===== config.mk =====
export PLATFORM = ihp-sg13g2
export DESIGN_NAME = shift_latch_bank
export DESIGN_NICKNAME = d
export VERILOG_FILES = /design/src/rtl/shift_latch_pkg.sv /design/src/rtl/dff_cell.sv /design/src/rtl/shift_latch_bank.sv
export SDC_FILE = /design/constraint.sdc
export NUM_CORES = 1
export LEC_CHECK = 0
export ABC_CLOCK_PERIOD_IN_PS = 800
export BUFFER_PORTS_ARGS = -buffer_cell sg13g2_buf_2
export CELL_PAD_IN_SITES_DETAIL_PLACEMENT = 1
export CELL_PAD_IN_SITES_GLOBAL_PLACEMENT = 1
export CORE_MARGIN = 25
export CORE_UTILIZATION = 32
export CTS_CLUSTER_SIZE = 6
export DETAILED_ROUTE_END_ITERATION = 8
export PLACE_DENSITY_LB_ADDON = 0.1
export SYNTH_ARGS = -nofsm -noshare
export SYNTH_HDL_FRONTEND = slang
export SYNTH_SLANG_ARGS = --single-unit

===== constraint.sdc =====
create_clock -name C -period 0.8 [get_ports C]
set_input_delay 0 -clock C [delete_from_list [all_inputs] [get_ports C]]
set_output_delay 0 -clock C [all_outputs]
set_load 0.02 [all_outputs]

===== src/rtl/shift_latch_pkg.sv =====
// rtl/shift_latch_pkg.sv - shared mode encodings and default width for shift_latch_bank
package shift_latch_pkg;

  localparam logic [1:0] MODE_HOLD = 2'b00;
  localparam logic [1:0] MODE_SHR  = 2'b01;
  localparam logic [1:0] MODE_SHL  = 2'b10;
  localparam logic [1:0] MODE_LOAD = 2'b11;

  localparam int DEFAULT_WIDTH = 8;

endpackage


===== src/rtl/dff_cell.sv =====
// rtl/dff_cell.sv - single-bit flop with synchronous reset > preset > enable priority
module dff_cell #(
  parameter logic RST_BIT = 1'b0
) (
  input  logic C,
  input  logic R,
  input  logic P,
  input  logic EN,
  input  logic D_in,
  output logic Q,
  output logic Qbar
);

  logic q_q;

  always_ff @(posedge C) begin
    if (R) begin
      q_q <= RST_BIT;
    end else if (P) begin
      q_q <= 1'b1;
    end else if (EN) begin
      q_q <= D_in;
    end
  end

  assign Q    = q_q;
  assign Qbar = ~q_q;

endmodule


===== src/rtl/shift_latch_bank.sv =====
// rtl/shift_latch_bank.sv - WIDTH-bit shift/rotate/load register with saturating shift counter
module shift_latch_bank
  import shift_latch_pkg::*;
#(
  parameter int                 WIDTH   = DEFAULT_WIDTH,
  parameter int                 CNTW    = $clog2(WIDTH + 1),
  parameter logic [WIDTH-1:0]   RST_VAL = '0
) (
  input  logic              C,
  input  logic              R,
  input  logic              P,
  input  logic              EN,
  input  logic [1:0]        MODE,
  input  logic              ROT,
  input  logic              SIL,
  input  logic              SIR,
  input  logic [WIDTH-1:0]  D,
  output logic [WIDTH-1:0]  Q,
  output logic [WIDTH-1:0]  Qbar,
  output logic              SOR,
  output logic              SOL,
  output logic [CNTW-1:0]   CNT,
  output logic              FULL
);

  localparam logic [CNTW-1:0] CNT_MAX = CNTW'(WIDTH);

  logic [WIDTH-1:0] q_q;
  logic [WIDTH-1:0] q_d;
  logic [WIDTH-1:0] qbar_w;
  logic [CNTW-1:0]  cnt_q;
  logic [CNTW-1:0]  cnt_d;

  // Per-bit next value; reset, preset and enable are resolved inside each cell
  always_comb begin
    q_d = q_q;
    case (MODE)
      MODE_SHR:  q_d = {(ROT ? q_q[0] : SIL), q_q[WIDTH-1:1]};
      MODE_SHL:  q_d = {q_q[WIDTH-2:0], (ROT ? q_q[WIDTH-1] : SIR)};
      MODE_LOAD: q_d = D;
      default:   q_d = q_q;
    endcase
  end

  for (genvar i = 0; i < WIDTH; i++) begin : g_cell
    dff_cell #(
      .RST_BIT (RST_VAL[i])
    ) u_cell (
      .C    (C),
      .R    (R),
      .P    (P),
      .EN   (EN),
      .D_in (q_d[i]),
      .Q    (q_q[i]),
      .Qbar (qbar_w[i])
    );
  end

  always_comb begin
    cnt_d = cnt_q;
    if (EN) begin
      case (MODE)
        MODE_LOAD: cnt_d = '0;
        MODE_SHR, MODE_SHL: begin
          if (cnt_q != CNT_MAX) begin
            cnt_d = cnt_q + 1'b1;
          end
        end
        default: cnt_d = cnt_q;
      endcase
    end
  end

  always_ff @(posedge C) begin
    if (R || P) begin
      cnt_q <= '0;
    end else begin
      cnt_q <= cnt_d;
    end
  end

  assign Q    = q_q;
  assign Qbar = qbar_w;
  assign SOR  = q_q[0];
  assign SOL  = q_q[WIDTH-1];
  assign CNT  = cnt_q;
  assign FULL = (cnt_q == CNT_MAX);

endmodule


Word-level counts from Yosys, hierarchy flattened

Index checks and enable logic that the tools add are counted.

Bits in registers: 12
Bits in latches: 0
RAM bits: 0
Memory bits (read-only): 0
Input bits: 17
Output and inout bits: 23
Word-level logic and storage cells: 52
Memories kept: 0

Add/subtract/negate cells: 1
$mul: 0
Div/mod/pow operators: 0
$lt $le $gt $ge: 0
Equality and inequality tests: 6
Shifts and indexed selects: 0
Mux-type cells: 21
Bitwise logic cells: 8
Reduce and logical (&&, ||, !) cells: 7

Operators with widths:

| kind                                                            | count |
|---|---|
| 8-bit case mux with 3 select lines                              | 1 |
| 1-bit two-way mux                                               | 18 |
| 1-bit NOT                                                       | 8 |
| 4-bit case mux with 2 select lines                              | 1 |
| 4-bit by 1-bit adder with 4-bit output, second input constant   | 1 |
| 2-bit == test, second input constant                            | 2 |
| 4-bit == test, second input constant                            | 1 |
| 4-bit two-way mux                                               | 1 |
| 4-bit inequality test, second input constant                    | 1 |
| 2-bit nonzero test                                              | 2 |
| 4-bit nonzero test                                              | 1 |
| 3-bit AND reduction                                             | 1 |
| 2-bit by 1-bit == test with 1-bit output, second input constant | 1 |
| 2-bit inequality test, second input constant                    | 1 |
| 2-bit AND reduction                                             | 1 |
| 2-bit OR reduction                                              | 1 |
| 1-bit logical OR                                                | 1 |

Depth between registers and ports, before layout

Gate-level depths: netlist of the first run.

Word-level depth: 4
Depth in mapped cells: 6
Depth with buffers taken out: 4

Modules after synthesis

A second synthesis of the first run with hierarchy kept.

Cell total of the unflattened synthesis: 104
Area total of the unflattened synthesis: 1643.8 sq um

By module, submodules not included:

| module           | instances | cells an instance | area each (sq um) | sequential area each (sq um) |
|---|---|---|---|---|
| shift_latch_bank | 1         | 48                | 889.1             | 196.0 |
| dff_cell         | 8         | 7                 | 94.3              | 49.0 |

Least setup slack after synthesis of the first run

OpenSTA, ideal clock, no wires.

Path type: reg2reg
Start: reg cnt_q[0] (netlist: CNT[0])
End: reg cnt_q[0] (netlist: CNT[0])
Library setup time: 0.123 ns
Arrival: 0.881 ns
Data required time: 0.677 ns
Path slack: -0.204 ns
Stages on the path, launching flop included: 4
Buffers on the path: 0
Clock period less this slack: 1.004 ns
Path through: dfrbpq_1 -> nor4_1 -> or3_1 -> a21oi_1

Longest elaborated chain between the ends: 3
Elaborated cells between the ends (all ways): 6
Those cells by class: add/sub: 1; eq/ne: 2; mux: 2; reduce/logical: 1

RTL lines:

| element                                                                                | line                                           | RTL |
|---|---|---|
| start, declared                                                                        | shift_latch_bank.sv:31                         | `logic [CNTW-1:0] cnt_q;` |
| start signal, assigned                                                                 | shift_latch_bank.sv:78                         | `cnt_q <= cnt_d;` |
| 4-bit by 1-bit adder with 4-bit output / 4-bit inequality test (equally long branches) | shift_latch_bank.sv:66, shift_latch_bank.sv:65 |  |
| 4-bit two-way mux / 2-bit inequality test (equally long branches)                      | --                                             |  |
| 4-bit case mux with 2 select lines / 3-bit AND reduction (equally long branches)       | --                                             |  |

Parallel ways exist; a longest one is shown, timed or not. The select of a mux whose other input is x is not followed.
A chain may end at the register's enable or synchronous reset.

Worst setup path after layout of the first run

Start: reg g_cell[1].u_cell.q_q
End: reg g_cell[2].u_cell.q_q

Longest elaborated chain between the ends: 3

RTL lines:

| element                            | line                   | RTL |
|---|---|---|
| start, declared                    | dff_cell.sv:14         | `logic q_q;` |
| start signal, assigned             | dff_cell.sv:22         | `q_q <= D_in;` |
| 8-bit case mux with 3 select lines | shift_latch_bank.sv:37 | `case (MODE)` |
| 1-bit two-way mux                  | dff_cell.sv:21         | `end else if (EN) begin` |
| 1-bit two-way mux                  | dff_cell.sv:19         | `end else if (P) begin` |
| end signal, assigned               | dff_cell.sv:22         |  |
| end, declared                      | dff_cell.sv:14         |  |

No other way between the ends. The select of a mux whose other input is x is not followed.

==> results of run 1 <==
==> registers in the layout (all words and copies together), names as in the netlist <==
name / cells
CNT: 4
g_cell.u_cell.Q: 8
==> synthesized netlist by cell type <==
| library cell | count |
|---|---|
| a221oi_1 | 10 |
| tiehi | 1 |
| mux2_1 | 2 |
| a21o_1 | 1 |
| or3_1 | 1 |
| or2_1 | 2 |
| dfrbpq_1 | 12 |
| xor2_1 | 1 |
| buf_2 | 2 |
| nor2_1 | 19 |
| nor2b_1 | 6 |
| nor2_2 | 1 |
| nand2_1 | 8 |
| and2_1 | 1 |
| nor4_1 | 1 |
| nand3_1 | 1 |
| buf_4 | 2 |
| inv_1 | 9 |
| nand2b_1 | 2 |
| a21oi_1 | 10 |
| o21ai_1 | 10 |
| buf_1 | 19 |
==> metrics by stage <==
step | power, W | instances | hold slack, ns
after floorplan | 0.00107 | 132 | 0.0829
after global placement | 0.00119 | 164 | 0.160
after detailed placement | 0.00119 | 164 | 0.166
after CTS | 0.00144 | 170 | 0.0293
after global routing | 0.00154 | 187 | 0.0386
final | 0.00147 | 187 | 0.0337
==> how the worst min path moves through the flow <==
stage	from	end	cells past startpoint
global placement	R	g_cell[5].u_cell.Q	2
detailed placement	R	g_cell[5].u_cell.Q	2
global route	EN	CNT[2]	3
floorplan	EN	CNT[3]	1
finish	EN	CNT[2]	3
CTS	EN	CNT[2]	3
==> worst register-to-register path, stage by stage, from the launching register on <==
cell and delay [ns]:
dfrbpq_2 0.23, inv_4 0.03, o21ai_1 0.11, a21oi_1 0.09, a221oi_1 0.18
==> what timing repair did <==
action                     CTS  global route
setup endpoints to repair    5            12
hold buffers                 2             0
hold endpoints to repair     3             0
setup buffers                0            17
gates resized for setup      6            14
gates cloned                 0             0
pin swaps                    5            15
==> cells by family (layout without fill, tap and decap cells) <==
| logic type | Yosys count | count (layout) | share of synthesized area (%) |
|---|---|---|---|
| AND/OR/NAND/NOR | 42 | 42 | 21.8 |
| buffers and inverters | 32 | 87 | 15.0 |
| AO/OA/AOI/OAI | 31 | 31 | 21.8 |
| flip-flops | 12 | 12 | 37.7 |
| multiplexers | 2 | 2 | 2.33 |
| other | 1 | 12 | 0.466 |
| XOR/XNOR | 1 | 1 | 0.931 |
==> per-layer routing <==
metal	GRT usage [%]	up-vias
Metal1	-	521
Metal2	11.0	457
Metal3	7.14	14
Metal4	0.0664	0
Metal5	0	-
==> final cells by class <==
type	instances	area (µm²)	area share, %
clock buffers	4	34.5	1.55
inverters	9	70.8	3.19
multi-input cells	76	755	34.0
flip-flops and latches	12	606	27.3
tie cells	12	87.1	3.92
repair buffers	74	666	30.0
==> power groups by stage <==
stage                     clock (W)  combinational (W)  sequential [W]
after floorplan                   0           0.000194        0.000877
after global placement            0           0.000312        0.000875
after detailed placement          0           0.000316        0.000877
after CTS                  0.000247           0.000323        0.000866
after global routing       0.000267           0.000400        0.000870
final                      0.000244           0.000358        0.000869
==> impl_results.md, run 1 <==
- Int Power: around 0.0011 W
- Die height: approximately 120 µm
- Grt total ovfl: 0
- Core ar.: around 4700 µm²
- Nets: between 200 and 250
- Fin util: between 40% and 50%
- Vias per inst: 5.30
- Tap cells: 0
- DR vias: 992
- Commonest non-fill, non-tap cell in the layout: buf_2
- Max cap viols: 0
- CP Cell Sequence: inv_4 -> o21ai_1 -> a21oi_1 -> a221oi_1
- IO Count: 40
- Final ANT Viol Nets: 0
- Logic pwr share: about 24%
- Setup_tns: 0 ns
- Die W: 120 µm
- WL Metal2: 2530 µm
- Hold Path Class: input port to flop
- Period utilization: roughly 100%
- Leading area contributor after synthesis: dfrbpq_1
- Outcome: finished, final reports clean
- Synth area leaders: dfrbpq_1 38%, a221oi_1 9.3%, buf_1 8.8%
- Max-fanout violation count: 0
- Sequential share of the synthesized area: a little under two fifths
- Full die area: about 14000 µm²
- WL/cell: between 20 and 30 µm
- Fin. Hold Viols: 0
- Final setup margin: ~0.016 ns
- Final Critical Period: 0.784 ns
- Fmax: between 1 and 1.5 GHz
- Clock slew at reported path FFs: 0.09 ns
- Setup WS pre-CTS: -0.0172 ns
- RSZ-0062 raised after global routing: true
- Skew final: approximately 0.0095 ns
- Leak: 149 nW
- Synth-to-layout area growth: 42.4%
- CP max FO: 3
- Max Slew Vio Count: 0
- Initial antenna violation count: 0
- Worst Setup End Kind: flop
- Finish-stage setup viols: 0
- Switching share of power: 25.3%
- Share of Yosys cell area claimed by the top area cell type: a little under two fifths
- Metal4 routed wirelength: between 60 and 70 µm
- Worst-Skew Late Latency: between 0.15 and 0.2 ns
- Buf/Inv on CP: 1
- Design Area, Final: between 2000 and 2500 µm²
- Worst R2R Start: g_cell[1].u_cell.Q
- GP Congestion: between 0.5 and 0.6
- Syn Std Cell Area: ~1600 µm²
- Vias in the first global route: about 1.0k
- First-pass iteration count of the detailed router: 4
- Post-Place Cell Area: 1980 µm²
- Sequential power share: roughly three fifths
- Clock buffer depth: 2
- Post-DP HPWL: roughly 3800 µm
- Reg2reg path depth: 4
- CTS buffer count: 3
- Slowest cell on crit path: dfrbpq_2
- Clock power frac: between 10% and 20%
- Cell Rows: 18
- Ratio of cells with drive above 1 in the final layout: a little under two fifths
- Crit Path Category: flop to flop
- CP endpoint: g_cell[2].u_cell.Q
- Yosys warns: 1
- Final-layout fill cell count: approximately 360
- Largest net degree at the start of global routing: 9
- Critical path startpoint category: flop
- Worst EP arrival: 0.83 ns
- WP depth: 4
- Diode count: 0
- Critical Path RT: between 0.8 and 0.9 ns
- CTS tree: done
- Count of cell types in the netlist: 22
- GRT Overall Usage: around 4.5%
- Critical path's top delay family: compound AO/OA/AOI/OAI gates
- PwrDens: 663 nW/µm²
- DRC: 0
- Worst Setup SP: g_cell[1].u_cell.Q
- Global-route wire length before repair: ~6900 µm
- TritonCTS sink count: 12
- Syn_area_per_cell: about 13 µm²
- Reg2Reg Setup Slack: 0.02 ns
- Reg2reg end: g_cell[2].u_cell.Q
- Root Driver: buf_2
- Worst-Margin Slew: between 0.15 and 0.2 ns
- Detailed Route Iter0 Violations: between 80 and 90
- IO Port Bufs: 39
- Metal3 wire length: 2140 µm
- Sw Pwr: 0.000372 W
- Peak supply drop: approximately 3700 µV
- Top layer in use: Metal4
- Peak per-stage delay on the critical path: approximately 0.23 ns
- Synth Register Bits: 12
- Relative slew slack: between 90% and 100%
- H-tree Lvls: 1
- Total Wirelength: between 4000 and 5000 µm
- Starting Density: between 30% and 40%
- Most frequent cells in the layout: 46 x buf_2, 28 x buf_1, 18 x nor2_1
- Cells after synthesis: between 100 and 150
(Power assumes the default switching activity.)
==> run 2: changes to the inputs <==
--- a/config.mk
+++ b/config.mk
@@ -7,13 +7,11 @@
 export LEC_CHECK = 0
 export ABC_CLOCK_PERIOD_IN_PS = 800
 export BUFFER_PORTS_ARGS = -buffer_cell sg13g2_buf_2
-export CELL_PAD_IN_SITES_DETAIL_PLACEMENT = 1
-export CELL_PAD_IN_SITES_GLOBAL_PLACEMENT = 1
-export CORE_MARGIN = 25
-export CORE_UTILIZATION = 32
+export CORE_AREA = 25 25 88 91
 export CTS_CLUSTER_SIZE = 6
 export DETAILED_ROUTE_END_ITERATION = 8
-export PLACE_DENSITY_LB_ADDON = 0.1
+export DIE_AREA = 0 0 113 116
+export PLACE_DENSITY = 0.7
 export SYNTH_ARGS = -nofsm -noshare
 export SYNTH_HDL_FRONTEND = slang
 export SYNTH_SLANG_ARGS = --single-unit
==> run 2 against run 1 <==
Critical path depth stayed put. Register-to-register slack better by 0.02 ns. First-iteration DRC count is 30% higher. Via count is 8.7% lower. Cell count is 9.6% lower. Critical endpoint is now g_cell[1].u_cell.Q. Largest cell class unchanged. Highest routed layer unchanged.
==> impl_results.md, run 2 (synthesis gave the netlist of run 1 again) <==
- Outcome: finished, final reports clean (unchanged)
- Finish-stage setup viols: 0 (unchanged)
- Worst-Skew Late Latency: 0.17 ns (was 0.19 ns)
- Ratio of cells with drive above 1 in the final layout: 34.9% (was 36.9%)
- Core ar.: 4010 µm² (was 4700 µm²)
- Max FFs per register: 8 (unchanged)
- Grt total ovfl: 0 (unchanged)
- GP Congestion: 0.503 (was 0.550)
- Full die area: 13100 µm² (was 14300 µm²)
- IO Count: 40 (unchanged)
- WL/cell: 23.4 µm (was 25.3 µm)
- TritonCTS sink count: 12 (unchanged)
- Top layer in use: Metal4 (unchanged)
- Clock buffer depth: 2 (unchanged)
- IO Port Bufs: 39 (unchanged)
- Max cap viols: 0 (unchanged)
- CTS buffer count: 3 (unchanged)
- RSZ-0062 raised after global routing: true (unchanged)
- Max Slew Vio Count: 0 (unchanged)
- Critical Path RT: 0.83 ns (was 0.85 ns)
- Most frequent cells in the layout: 46 x buf_2, 19 x nor2_1, 13 x buf_1 (was 46 x buf_2, 28 x buf_1, 18 x nor2_1)
- DR vias: 906 (was 992)
- Commonest non-fill, non-tap cell in the layout: buf_2 (unchanged)
- WL Metal2: 2110 µm (was 2530 µm)
- Vias in the first global route: 936 (was 1015)
- First-pass iteration count of the detailed router: 4 (unchanged)
- Fin util: 50.2% (was 47.2%)
- Largest net degree at the start of global routing: 9 (unchanged)
- Total Wirelength: 3960 µm (was 4730 µm)
- Relative slew slack: 90.4% (was 92.8%)
- Period utilization: 95.9% (was 98.0%)
- GRT Overall Usage: 4.20% (was 4.45%)
- Tap cells: 0 (unchanged)
- Metal4 routed wirelength: 116 µm (was 62 µm)
- Final Critical Period: 0.767 ns (was 0.784 ns)
- Crit Path Category: flop to flop (unchanged)
- Die W: 113 µm (was 120 µm)
- Max-fanout violation count: 0 (unchanged)
- Hold WS: 0.0216 ns (was 0.0337 ns)
- H-tree Lvls: 1 (unchanged)
- Die height: 116 µm (was 120 µm)
- Synth-to-layout area growth: 29.2% (was 42.4%)
- Fin. Hold Viols: 0 (unchanged)
- Global-route wire length before repair: 6090 µm (was 6920 µm)
- Peak supply drop: 13000 µV (was 3730 µV)
- Metal3 wire length: 1740 µm (was 2140 µm)
- PwrDens: 684 nW/µm² (was 663 nW/µm²)
- Worst EP arrival: 0.80 ns (was 0.83 ns)
- Worst Hold Depth: 4 (was 3)
- CP max FO: 5 (was 3)
- Worst Setup End Kind: flop (unchanged)
- Starting Density: 38.9% (was 33.1%)
- Nets: 188 (was 205)
- Post-DP HPWL: 3290 µm (was 3780 µm)
- Critical path startpoint category: flop (unchanged)
- Diode count: 0 (unchanged)
- Root Driver: buf_2 (unchanged)
- Detailed Route Iter0 Violations: 105 (was 81)
- Final ANT Viol Nets: 0 (unchanged)
- Cell Rows: 17 (was 18)
- Fmax: 1.30 GHz (was 1.28 GHz)
- Leak: 131 nW (was 149 nW)
- Skew final: 0.00163 ns (was 0.00954 ns)
- Clock slew at reported path FFs: 0.07 ns (was 0.09 ns)
- Initial antenna violation count: 0 (unchanged)
- Worst-Margin Slew: 0.242 ns (was 0.180 ns)
- Reg2reg path depth: 4 (unchanged)
- CTS tree: done (unchanged)
- DRC: 0 (unchanged)
- Vias per inst: 5.36 (was 5.30)
- Hold Path Class: input port to flop (unchanged)
-- run 2: cell types whose count changed in the layout (fill, tap and decap cells not counted), sizes merged --
cell,delta
buf,-17
dlygate4sd3,-1
-- run 2: final timing paths --
kind / startpoint / end / slack [ns]
max reg2reg: g_cell[0].u_cell.Q / g_cell[1].u_cell.Q / 0.03
max: g_cell[0].u_cell.Q / g_cell[1].u_cell.Q / 0.03
min: R / CNT[2] / 0.02
min reg2reg: CNT[3] / CNT[3] / 0.34
-- run 2: stage by stage --
| step | TNS (ns) | power, W | instance area (µm²) | cells | setup WS, ns |
|---|---|---|---|---|---|
| 6_report | 0 | 0.00138 | 2010 | 169 | 0.0332 |
| 5_1_grt | -0.0497 | 0.00144 | 2010 | 169 | -0.0252 |
| 4_1_cts | 0 | 0.00138 | 1970 | 166 | 0.0104 |
| 3_5_place_dp | -0.00844 | 0.00117 | 1930 | 162 | -0.00765 |
| 3_3_place_gp | 0 | 0.00117 | 1930 | 162 | 0.0201 |
| 2_1_floorplan | 0 | 0.00107 | 1650 | 132 | 0.00168 |
-- run 2: critical path, stage by stage, from the launching register on --
cell	delay, ns
dfrbpq_1	0.24
inv_1	0.06
o21ai_1	0.10
a21oi_1	0.09
a221oi_1	0.15
-- run 2: area by class of cell --
class | count | area (µm²)
Clock buffer | 3 | 27.2
Fill cell | 258 | 2000
Inverter | 9 | 52.6
Multi-Input combinational cell | 76 | 744
Sequential cell | 12 | 602
Tie cell | 12 | 87.1
Timing Repair Buffer | 57 | 501
-- run 2: power breakdown --
part / switching [W] / internal, W
sequential: 0.0000167 / 0.000848
combinational: 0.000176 / 0.000128
clock: 0.000134 / 0.0000756
-- run 2: metal layers --
metal | track usage, % | up-vias
Metal1 | - | 484
Metal3 | 6.35 | 24
Metal2 | 10.4 | 398
Metal4 | 0.492 | 0
Metal5 | 0 | -
-- run 2: repair_timing --
item / 4_1_cts / 5_1_grt
setup endpoints to repair: 0 / 12
hold buffers: 1 / 0
setup buffers: 0 / 3
endpoints found under the hold margin: 1 / 0
gates resized for setup: 0 / 10
